<file path="config.mk">
export PLATFORM = ihp-sg13g2
export DESIGN_NAME = fetch_decode_buffer
export DESIGN_NICKNAME = d
export VERILOG_FILES = /design/src/rtl/fetch_decode_buffer_pkg.sv /design/src/rtl/fetch_decode_buffer.sv
export SDC_FILE = /design/constraint.sdc
export NUM_CORES = 1
export LEC_CHECK = 0
export BUFFER_PORTS_ARGS = -buffer_cell sg13g2_buf_2
export CAP_MARGIN = 20
export CORE_MARGIN = 20
export CORE_UTILIZATION = 45
export CTS_CLUSTER_SIZE = 4
export DETAILED_ROUTE_END_ITERATION = 10
export PLACE_DENSITY = 0.66
export SETUP_SLACK_MARGIN = 0.3
export SLEW_MARGIN = 20
export SYNTH_ARGS = -nofsm -noshare
export SYNTH_HDL_FRONTEND = slang
export SYNTH_SLANG_ARGS = --single-unit
</file>
<file path="constraint.sdc">
create_clock -name clk_in -period 2.3 [get_ports clk_in]
set_clock_uncertainty 0.15 [all_clocks]
set_input_delay 0.46 -clock clk_in [delete_from_list [all_inputs] [get_ports clk_in]]
set_output_delay 0.46 -clock clk_in [all_outputs]
set_load 0.005 [all_outputs]
</file>
<file path="src/rtl/fetch_decode_buffer_pkg.sv">
// ============================================================================
// Module   : fetch_decode_buffer_pkg
// Brief    : Shared IF/ID constants for the fetch/decode boundary.
// Revision : 1.0
// ============================================================================
`default_nettype none

package fetch_decode_buffer_pkg;

  localparam int unsigned C_PC_DATA_WIDTH    = 20;
  localparam int unsigned C_INST_DATA_WIDTH  = 32;
  localparam int unsigned C_IFID_ENTRY_WIDTH = C_PC_DATA_WIDTH + C_INST_DATA_WIDTH;

  localparam logic [31:0] C_NOP_INSTRUCTION  = 32'h0000_0000;

  localparam logic [1:0]  C_COUNT_EMPTY      = 2'd0;
  localparam logic [1:0]  C_COUNT_FULL       = 2'd2;

endpackage : fetch_decode_buffer_pkg

`default_nettype wire

</file>
<file path="src/rtl/fetch_decode_buffer.sv">
// ============================================================================
// Module   : fetch_decode_buffer
// Brief    : Two-entry elastic IF/ID buffer with flush; ready is registered-only.
// Revision : 1.0
// ============================================================================
`default_nettype none

module fetch_decode_buffer
  import fetch_decode_buffer_pkg::*;
#(
  parameter int unsigned                  PC_DATA_WIDTH   = C_PC_DATA_WIDTH,
  parameter int unsigned                  INST_DATA_WIDTH = C_INST_DATA_WIDTH,
  parameter logic [INST_DATA_WIDTH-1:0]   NOP_INSTRUCTION = C_NOP_INSTRUCTION
) (
  input  logic                       clk_in,
  input  logic                       rst_in,
  input  logic                       clk_en_in,
  input  logic                       flush_in,
  input  logic                       fetch_valid_in,
  input  logic [PC_DATA_WIDTH-1:0]   fetch_pc_in,
  input  logic [INST_DATA_WIDTH-1:0] fetch_inst_in,
  output logic                       fetch_ready_out,
  input  logic                       decode_ready_in,
  output logic                       decode_valid_out,
  output logic [PC_DATA_WIDTH-1:0]   decode_pc_out,
  output logic [INST_DATA_WIDTH-1:0] decode_inst_out,
  output logic [1:0]                 occupancy_out
);

  logic [PC_DATA_WIDTH-1:0]   r_pc   [0:1];
  logic [INST_DATA_WIDTH-1:0] r_inst [0:1];
  logic                       r_head;
  logic                       r_tail;
  logic [1:0]                 r_count;

  logic w_push;
  logic w_pop;

  always_comb begin
    fetch_ready_out  = (r_count != C_COUNT_FULL);
    decode_valid_out = (r_count != C_COUNT_EMPTY);
    occupancy_out    = r_count;
    w_push = clk_en_in & fetch_valid_in  & fetch_ready_out  & ~flush_in;
    w_pop  = clk_en_in & decode_valid_out & decode_ready_in & ~flush_in;
  end

  // Decode side reads registered storage only; empty shows a bubble.
  always_comb begin
    decode_pc_out   = '0;
    decode_inst_out = NOP_INSTRUCTION;
    if (decode_valid_out) begin
      decode_pc_out   = r_pc[r_head];
      decode_inst_out = r_inst[r_head];
    end
  end

  always_ff @(posedge clk_in) begin
    if (rst_in) begin
      r_head    <= 1'b0;
      r_tail    <= 1'b0;
      r_count   <= C_COUNT_EMPTY;
      r_pc[0]   <= '0;
      r_pc[1]   <= '0;
      r_inst[0] <= '0;
      r_inst[1] <= '0;
    end else if (clk_en_in) begin
      if (flush_in) begin
        r_head  <= 1'b0;
        r_tail  <= 1'b0;
        r_count <= C_COUNT_EMPTY;
      end else begin
        if (w_push) begin
          r_pc[r_tail]   <= fetch_pc_in;
          r_inst[r_tail] <= fetch_inst_in;
          r_tail         <= ~r_tail;
        end
        if (w_pop) begin
          r_head <= ~r_head;
        end
        case ({w_push, w_pop})
          2'b10:   r_count <= r_count + 2'd1;
          2'b01:   r_count <= r_count - 2'd1;
          default: r_count <= r_count;
        endcase
      end
    end
  end

endmodule : fetch_decode_buffer

`default_nettype wire

</file>
==> results.md, run 1 <==
- Worst Path Arrival: 1.27 ns
- CTS sink cnt: 109
- Worst Tran Pin Value: 0.269 ns
- Failing checks: fanout limit
- Setup Crit Path Kind: flip-flop to output pin
- Largest net degree at the start of global routing: 17
- Yosys top cell by area: dfrbpq_1
- Slew Limit Fails: 0
- Final setup violation count: 0
- TritonRoute pass-1 iters: 4
- Fin crit share: 0.816
- Core area: 26100 um^2
- # Taps: 0
- Worst path buffer plus inverter count: 4
- Congestion Overflow GR: 0
- Top-area cell type share of the netlist area: 0.439
- N_diodes: 0
- Synthesis-to-layout area growth: 15.7%
- Commonest non-fill, non-tap cell in the layout: nand2_2
- Power Total: 0.00448 W
- Critical path, cell by cell: buf_1 -> nor2_1 -> buf_2 -> buf_1 -> a21oi_1 -> buf_2
- Max incr delay on CP: 0.19 ns
- Pwr/cell area: 319 nW/um^2
- Worst-case clock buffer depth: 2
- Worst rel slew slack: 0.893
- CP max-delay cell: buf_1
- Status: complete, but fails checks
- Total wire length: 22500 um
- Post-route DRC violation count: 0
- Post-CTS Setup Inserts: 0
- VDD IR max: 4.84 mV
- Top delay family on crit path: buffers and inverters
- WHS Endpoint: r_inst[1][20]
- CP required: 1.69 ns
- Root Driver: buf_8
- Most frequent cells in the layout: 199 x nand2_2, 124 x buf_2, 109 x tiehi
- CTS clk-pin slew, worst paths: 0.03 ns
- Share of cells above drive strength 1: 0.476
- Initial cell density of the core: 0.467
- Ys flop type: dfrbpq_1
- Sequential share of the synthesized area: 0.439
- FF-to-FF End: r_inst[0][2]
- Largest cells by area after synthesis: dfrbpq_1 44%, nand2_2 18%, a21oi_2 12%
- GRT Overall Usage: 0.0725
- Crit path max fanout: 8
- # IOs: 114
- Leakage: 815 nW
- Antenna Nets Post-Route: 0
- Max-fanout violation count: 1
- HP Class: flip-flop to flip-flop
- Port bufs: 113
- Yosys warnings: 1
- Worst skew pair latency: 0.30 ns
- DIE AREA: 41800 um^2
- Worst R2R Setup Slack: 0.63 ns
- Crit end category: output pin
- RR Startpoint: occupancy_out[0]
- CTS tree: done
- Mapped Cells: 677
- Row cnt: 42
- Syn Area/Cell: 18.0 um^2
- Routability cong.: 0.536
- Vias in the first global route: 5397
- Hold depth: 2
- Cell Area, Synth: 12200 um^2
- Hold-fix buffers, CTS: 0
- Die Ht: 204 um
- Worst reg-to-reg path cell count: 9
- Setup TNS: 0 ns
- Critical Path Source Type: flip-flop
- Die W: 204 um
- Fin crit period: 1.88 ns
- FMAX: 533 MHz
- Final Hold Fails: 0
- RSZ-0062 raised after global routing: no
- Maxcap violations: 0
- DP Wirelength: 18400 um
- First DRT Iteration DRCs: 201
- Via count: 4900
- Number of buffers created by CTS: 17
- Initial antenna violation count: 0
- Htree depth: 4
- WL per Instance: 23.8 um
- First-pass GRT wire length: 35100 um
- Via/cell ratio: 5.17
- NumNets Final: 1004
- Yosys cell types: 28
- Seq cells post-synth: 109
- Hold_sp: r_inst[1][20]
worst register-to-register path: cells and delay by family, from the launching register on:
kind | cells | stage delay, ns
compound gates | 1 | 0.07
buf+inv | 5 | 0.84
simple gates | 3 | 0.30
flops | 1 | 0.18
power breakdown:
group	total [W]	internal, W	switching [W]
Sequential	0.00263	0.00261	0.0000169
Combinational	0.000272	0.0000960	0.000176
Clock	0.00158	0.00105	0.000536
repair_timing:
item	in CTS	in global routing
pin swaps	0	0
setup endpoints to repair	6	45
gates resized for setup	1	4
synthesized netlist by cell type (2+ instances only):
cell type / count
a22oi_1: 2
a21oi_1: 61
nand2b_1: 53
nor4_2: 2
buf_4: 2
buf_2: 8
nand2_2: 199
nand2_1: 63
nor2b_2: 2
nor3_1: 2
nand4_1: 3
buf_8: 6
nor2b_1: 4
xnor2_1: 2
dfrbpq_1: 109
o21ai_1: 4
buf_16: 21
buf_1: 21
inv_1: 5
a21oi_2: 100
stage by stage:
step / worst slack (ns) / cells / hold WS [ns] / util / area [um^2]
finish: 0.424 / 947 / 0.146 / 0.540 / 14100
floorplan: 0.950 / 785 / 0.127 / - / 12900
CTS: 0.320 / 947 / 0.148 / 0.540 / 14100
detailed placement: 0.480 / 927 / 0.139 / 0.510 / 13300
global route: 0.301 / 947 / 0.155 / 0.540 / 14100
global placement: 0.512 / 927 / 0.137 / 0.510 / 13300
final cells by class:
type | instances | area, um^2
tie cells | 109 | 791
clock inverters | 3 | 16.3
repair buffers | 200 | 1710
fillers | 1503 | 12000
multi-input cells | 502 | 5420
inverters | 7 | 45.4
clock buffers | 17 | 749
flip-flops and latches | 109 | 5340
worst max-delay path by stage:
| stage | endpoint | from | depth (start not counted) | slack (ns) |
|---|---|---|---|---|
| floorplan | r_inst[0][15] | flush_in | 7 | 0.95 |
| global placement | r_inst[1][14] | clk_en_in | 7 | 0.51 |
| detailed placement | r_inst[0][2] | clk_en_in | 8 | 0.48 |
| CTS | decode_pc_out[5] | occupancy_out[0] | 6 | 0.32 |
| global route | decode_inst_out[25] | occupancy_out[0] | 6 | 0.30 |
| finish | decode_inst_out[2] | occupancy_out[0] | 6 | 0.42 |
sequential cells by signal (all words and copies together), names as in the netlist, named ones only:
signal	count
r_inst	64
r_pc	40
occupancy_out	2
r_head	1
r_tail	1
metal layers:
| metal | vias to the layer above | share of wire | routed length, um | track usage |
|---|---|---|---|---|
| Metal5 | - | 0 | 0 | 0 |
| Metal4 | 0 | 0.0059 | 134 | 0 |
| Metal1 | 2706 | - | - | - |
| Metal3 | 34 | 0.44 | 10000 | 0.118 |
| Metal2 | 2160 | 0.55 | 12400 | 0.179 |
cell families (layout without fill, tap and decap cells):
| logic type | count (synthesis) | after routing | share of synthesized area |
|---|---|---|---|
| other | 1 | 109 | 0.000597 |
| AOI/OAI and AO/OA | 168 | 168 | 0.171 |
| xor gates and xnor gates | 2 | 2 | 0.00239 |
| muxes | 1 | 1 | 0.00149 |
| and+or+nand+nor | 331 | 331 | 0.271 |
| DFF | 109 | 109 | 0.439 |
| buffers and inverters | 65 | 227 | 0.115 |
(Power assumes the default switching activity.)
==> run 2, diff against run 1 <==
- clock period: 2.3 -> 1.85 ns (I/O delays scaled with it)
==> results.md, run 2 (synthesis results as in run 1) <==
- Sw Share: 0.165
- Worst Path Arrival: 1.06 ns
- Worst-case clock buffer depth: 2
- Top delay family on crit path: buffers and inverters
- Power share of the combinational group: 0.070
- Setup TNS: 0 ns
- RR Startpoint: occupancy_out[0]
- Status: complete, but fails checks
- Maxcap violations: 0
- FF-to-FF End: r_inst[0][2]
- Routability cong.: 0.532
- Worst reg-to-reg path cell count: 8
- RSZ-0062 raised after global routing: yes
- Failing checks: fanout limit
- Worst Tran Pin Value: 0.264 ns
- CP Depth: 6
- Final Hold Fails: 0
- Largest net degree at the start of global routing: 17
- Row cnt: 42
- CP max-delay cell: dfrbpq_2
- CTS sink cnt: 109
- Fill cell count: 1417
- Int Pwr: 0.00470 W
- CTS clk-pin slew, worst paths: 0.03 ns
- Clk pwr share: 0.350
- VDD IR max: 3.59 mV
- Setup Crit Path Kind: flip-flop to output pin
- HP Class: primary input to flip-flop
- # IOs: 114
- Post-route DRC violation count: 0
- Antenna Nets Post-Route: 0
- Initial antenna violation count: 0
- Die Ht: 204 um
- FMAX: 632 MHz
- # Taps: 0
- CTS tree: done
- Fin crit period: 1.58 ns
- Fin crit share: 0.855
- Final core occ: 0.568
- NumNets Final: 1016
- Number of flip-flops under the largest register name: 64
- Total wire length: 23800 um
- Via/cell ratio: 5.30
- Worst path buffer plus inverter count: 4
- Critical Path Source Type: flip-flop
- CP required: 1.33 ns
- Final setup violation count: 0
- Flop pwr share: 0.580
- Die W: 204 um
- Critical path, cell by cell: buf_8 -> buf_16 -> buf_16 -> nand2b_1 -> a21oi_2 -> buf_2
- Via count: 5080
- Vias in the first global route: 5569
- Crit end category: output pin
- Hold depth: 3
- Worst rel slew slack: 0.895
- Worst skew pair latency: 0.30 ns
- Leakage: 800 nW
- WHS Endpoint: r_pc[1][6]
- Slew Limit Fails: 0
- Congestion Overflow GR: 0
- Root Driver: buf_8
- Hold_sp: fetch_pc_in[6]
- Share of cells above drive strength 1: 0.551
- Commonest non-fill, non-tap cell in the layout: nand2_2
- Initial cell density of the core: 0.467
- First-pass GRT wire length: 36600 um
- Post-Layout Inst Area: 14800 um^2
- DIE AREA: 41800 um^2
- Pwr/cell area: 381 nW/um^2
- WL per Instance: 24.8 um
- TritonRoute pass-1 iters: 6
- GRT Overall Usage: 0.0759
- Most frequent cells in the layout: 206 x nand2_2, 138 x buf_2, 129 x a21oi_2
- Psw: 0.000933 W
- Worst R2R Setup Slack: 0.45 ns
- Hold-fix buffers, CTS: 0
- Htree depth: 4
- Max incr delay on CP: 0.25 ns
- DP Area: 13400 um^2
- Crit path top cell by count: buf_16
- Core area: 26100 um^2
- Synthesis-to-layout area growth: 21.7%
- Power Total: 0.00564 W
- Number of buffers created by CTS: 17
- Crit path max fanout: 8
- DP Wirelength: 18600 um
- N_diodes: 0
- Biggest register: r_inst
- Port bufs: 113
- Max-fanout violation count: 1
- First DRT Iteration DRCs: 170
## run 2: cell count changes in the layout (fill, tap and decap cells not counted), sizes merged
cell,delta
buf,+12
## run 2: worst min-delay path, cell delays in order
cell and delay (ns):
buf_2 0.07, nand2_2 0.03, a21oi_2 0.04
## run 2: worst max path at each step
stage,slack [ns],to
floorplan,0.59,r_inst[0][15]
detailed placement,0.21,r_inst[0][2]
global route,0.18,decode_pc_out[10]
global placement,0.19,r_pc[1][18]
finish,0.27,decode_inst_out[25]
CTS,0.25,decode_pc_out[11]
## run 2: timing repair
action                     CTS  global route
resized for setup           73            26
setup endpoints to repair   52            52
setup buffers                2             6
pin swaps                   24            14
## run 2: layout make-up
type	count	area, um^2	area share
clock buffers	17	749	0.0507
multi-input cells	502	5620	0.380
inverters	7	45.4	0.00307
tie cells	109	791	0.0535
repair buffers	212	2230	0.151
clock inverters	3	16.3	0.00110
flip-flops and latches	109	5350	0.361
## run 2: power groups by stage
stage	Clock, W	Sequential [W]	Combinational, W
after floorplan	0	0.00329	0.000252
after CTS	0.00202	0.00327	0.000373
after global placement	0	0.00330	0.000337
final	0.00197	0.00327	0.000393
after global routing	0.00209	0.00327	0.000431
after detailed placement	0	0.00330	0.000342
## run 2: through the flow
step / hold slack, ns / instances / setup WS (ns)
2_1_floorplan: 0.127 / 785 / 0.590
3_3_place_gp: 0.138 / 931 / 0.190
3_5_place_dp: 0.138 / 931 / 0.214
4_1_cts: 0.0712 / 953 / 0.253
5_1_grt: 0.0633 / 959 / 0.184
6_report: 0.0938 / 959 / 0.268
## run 2: layer usage
metal   up-vias  part of all wire  global-route usage  wire length (um)
Metal1     2730                 -                   -                 -
Metal2     2273              0.54               0.186             12900
Metal3       77              0.44               0.124             10500
Metal4        0             0.013                   0               321
Metal5        -                 0                   0                 0
==> run 3, diff against run 2 <==
- ABC_CLOCK_PERIOD_IN_PS: default -> 1850
- CTS_BUF_LIST: default -> sg13g2_buf_16
==> results.md, run 3 (synthesis results as in run 1) <==
- Hold-fix buffers, CTS: 0
- Share of cells above drive strength 1: 0.527
- HP Class: flip-flop to flip-flop
- WL per Instance: 24.5 um
- Fin crit share: 0.811
- Final Hold Fails: 0
- DP Wirelength: 18600 um
- Crit end category: output pin
- Setup TNS: 0 ns
- Most frequent cells in the layout: 200 x nand2_2, 140 x buf_2, 116 x a21oi_2
- CTS sink cnt: 109
- CTS clk-pin slew, worst paths: 0.03 ns
- Congestion Overflow GR: 0
- Min Hold Slack: 0.145 ns
- Slew Limit Fails: 0
- Worst skew pair latency: 0.22 ns
- N_diodes: 0
- First-pass GRT wire length: 36300 um
- RSZ-0062 raised after global routing: yes
- Critical Path Source Type: flip-flop
- Via count: 5018
- CTS tree: done
- Port bufs: 113
- Largest net degree at the start of global routing: 17
- Row cnt: 42
- Status: complete, but fails checks
- First DRT Iteration DRCs: 168
- Final setup violation count: 0
- Total wire length: 23300 um
- Worst rel slew slack: 0.895
- GRT Overall Usage: 0.0748
- Worst-case clock buffer depth: 2
- Leakage: 810 nW
- Post-route DRC violation count: 0
- Maxcap violations: 0
- Number of buffers created by CTS: 17
- Pwr/cell area: 390 nW/um^2
- Worst Tran Pin Value: 0.264 ns
- # Taps: 0
- Worst Path Arrival: 0.98 ns
- Initial cell density of the core: 0.467
- # IOs: 114
- Die Ht: 204 um
- Routability cong.: 0.532
- Worst R2R Setup Slack: 0.44 ns
- Htree depth: 4
- TritonRoute pass-1 iters: 4
- Fin crit period: 1.50 ns
- Number of flip-flops under the largest register name: 64
- Failing checks: fanout limit
- VDD IR max: 8.28 mV
- DIE AREA: 41800 um^2
- Synthesis-to-layout area growth: 19.0%
- FMAX: 666 MHz
- NumNets Final: 1011
- Register area: 5350 um^2
- Fill cell count: 1441
- CP required: 1.33 ns
- Die W: 204 um
- Core area: 26100 um^2
- Footprint of the multi-input gates: 5520 um^2
- Via/cell ratio: 5.26
- Vias in the first global route: 5536
- Antenna Nets Post-Route: 0
- Initial antenna violation count: 0
- Root Driver: buf_16
- Crit path max fanout: 8
- Biggest register: r_inst
- Max-fanout violation count: 1
- Commonest non-fill, non-tap cell in the layout: nand2_2
- Setup Crit Path Kind: flip-flop to output pin
run 3: worst max-delay path, stage by stage (launching register included):
cell	delay [ns]
dfrbpq_2	0.26
buf_8	0.12
buf_1	0.08
buf_1	0.08
nand2_1	0.05
a21oi_1	0.08
buf_2	0.10
run 3: final cells by class:
cell class | count | share of cell area
clock inverter | 3 | 0.00113
tie | 109 | 0.0547
clock buffer | 17 | 0.0533
multi-input combinational | 502 | 0.382
sequential | 109 | 0.369
inverter | 7 | 0.00314
timing repair buffer | 207 | 0.136
run 3: timing repair:
| action | CTS | global route |
|---|---|---|
| endpoints found under the setup margin | 51 | 44 |
| pin swaps | 0 | 4 |
| setup buffers | 1 | 2 |
| resized for setup | 19 | 40 |
run 3: path summary, 6_finish.rpt:
path	startpoint	end	depth (start not counted)
worst max-delay path	flip-flop	decode_inst_out[17]	6
worst min-delay path	r_inst[1][21]	r_inst[1][21]	2
worst max register to register	occupancy_out[1]	r_inst[0][2]	7
worst min register to register	r_inst[1][21]	r_inst[1][21]	2
run 3: routing by layer:
layer / up-vias / routed length (um) / GRT usage
Metal1: 2721 / - / -
Metal4: 0 / 410 / 0
Metal2: 2234 / 12500 / 0.183
Metal3: 63 / 10400 / 0.123
Metal5: - / 0 / 0
run 3: through the flow:
step                      setup slack (ns)   util  area, um^2  power, W  cells
after global routing                 0.269  0.555       14500   0.00579    954
final                                0.349  0.555       14500   0.00565    954
after global placement               0.190  0.513       13400   0.00363    931
after floorplan                      0.590      -       12900   0.00354    785
after CTS                            0.283  0.546       14200   0.00567    952
after detailed placement             0.214  0.513       13400   0.00364    931
run 3: power breakdown:
part	internal, W	switching [W]	total (W)
Combinational	0.000138	0.000228	0.000366
Sequential	0.00325	0.0000218	0.00327
Clock	0.00133	0.000674	0.00200
Total	0.00472	0.000923	0.00565
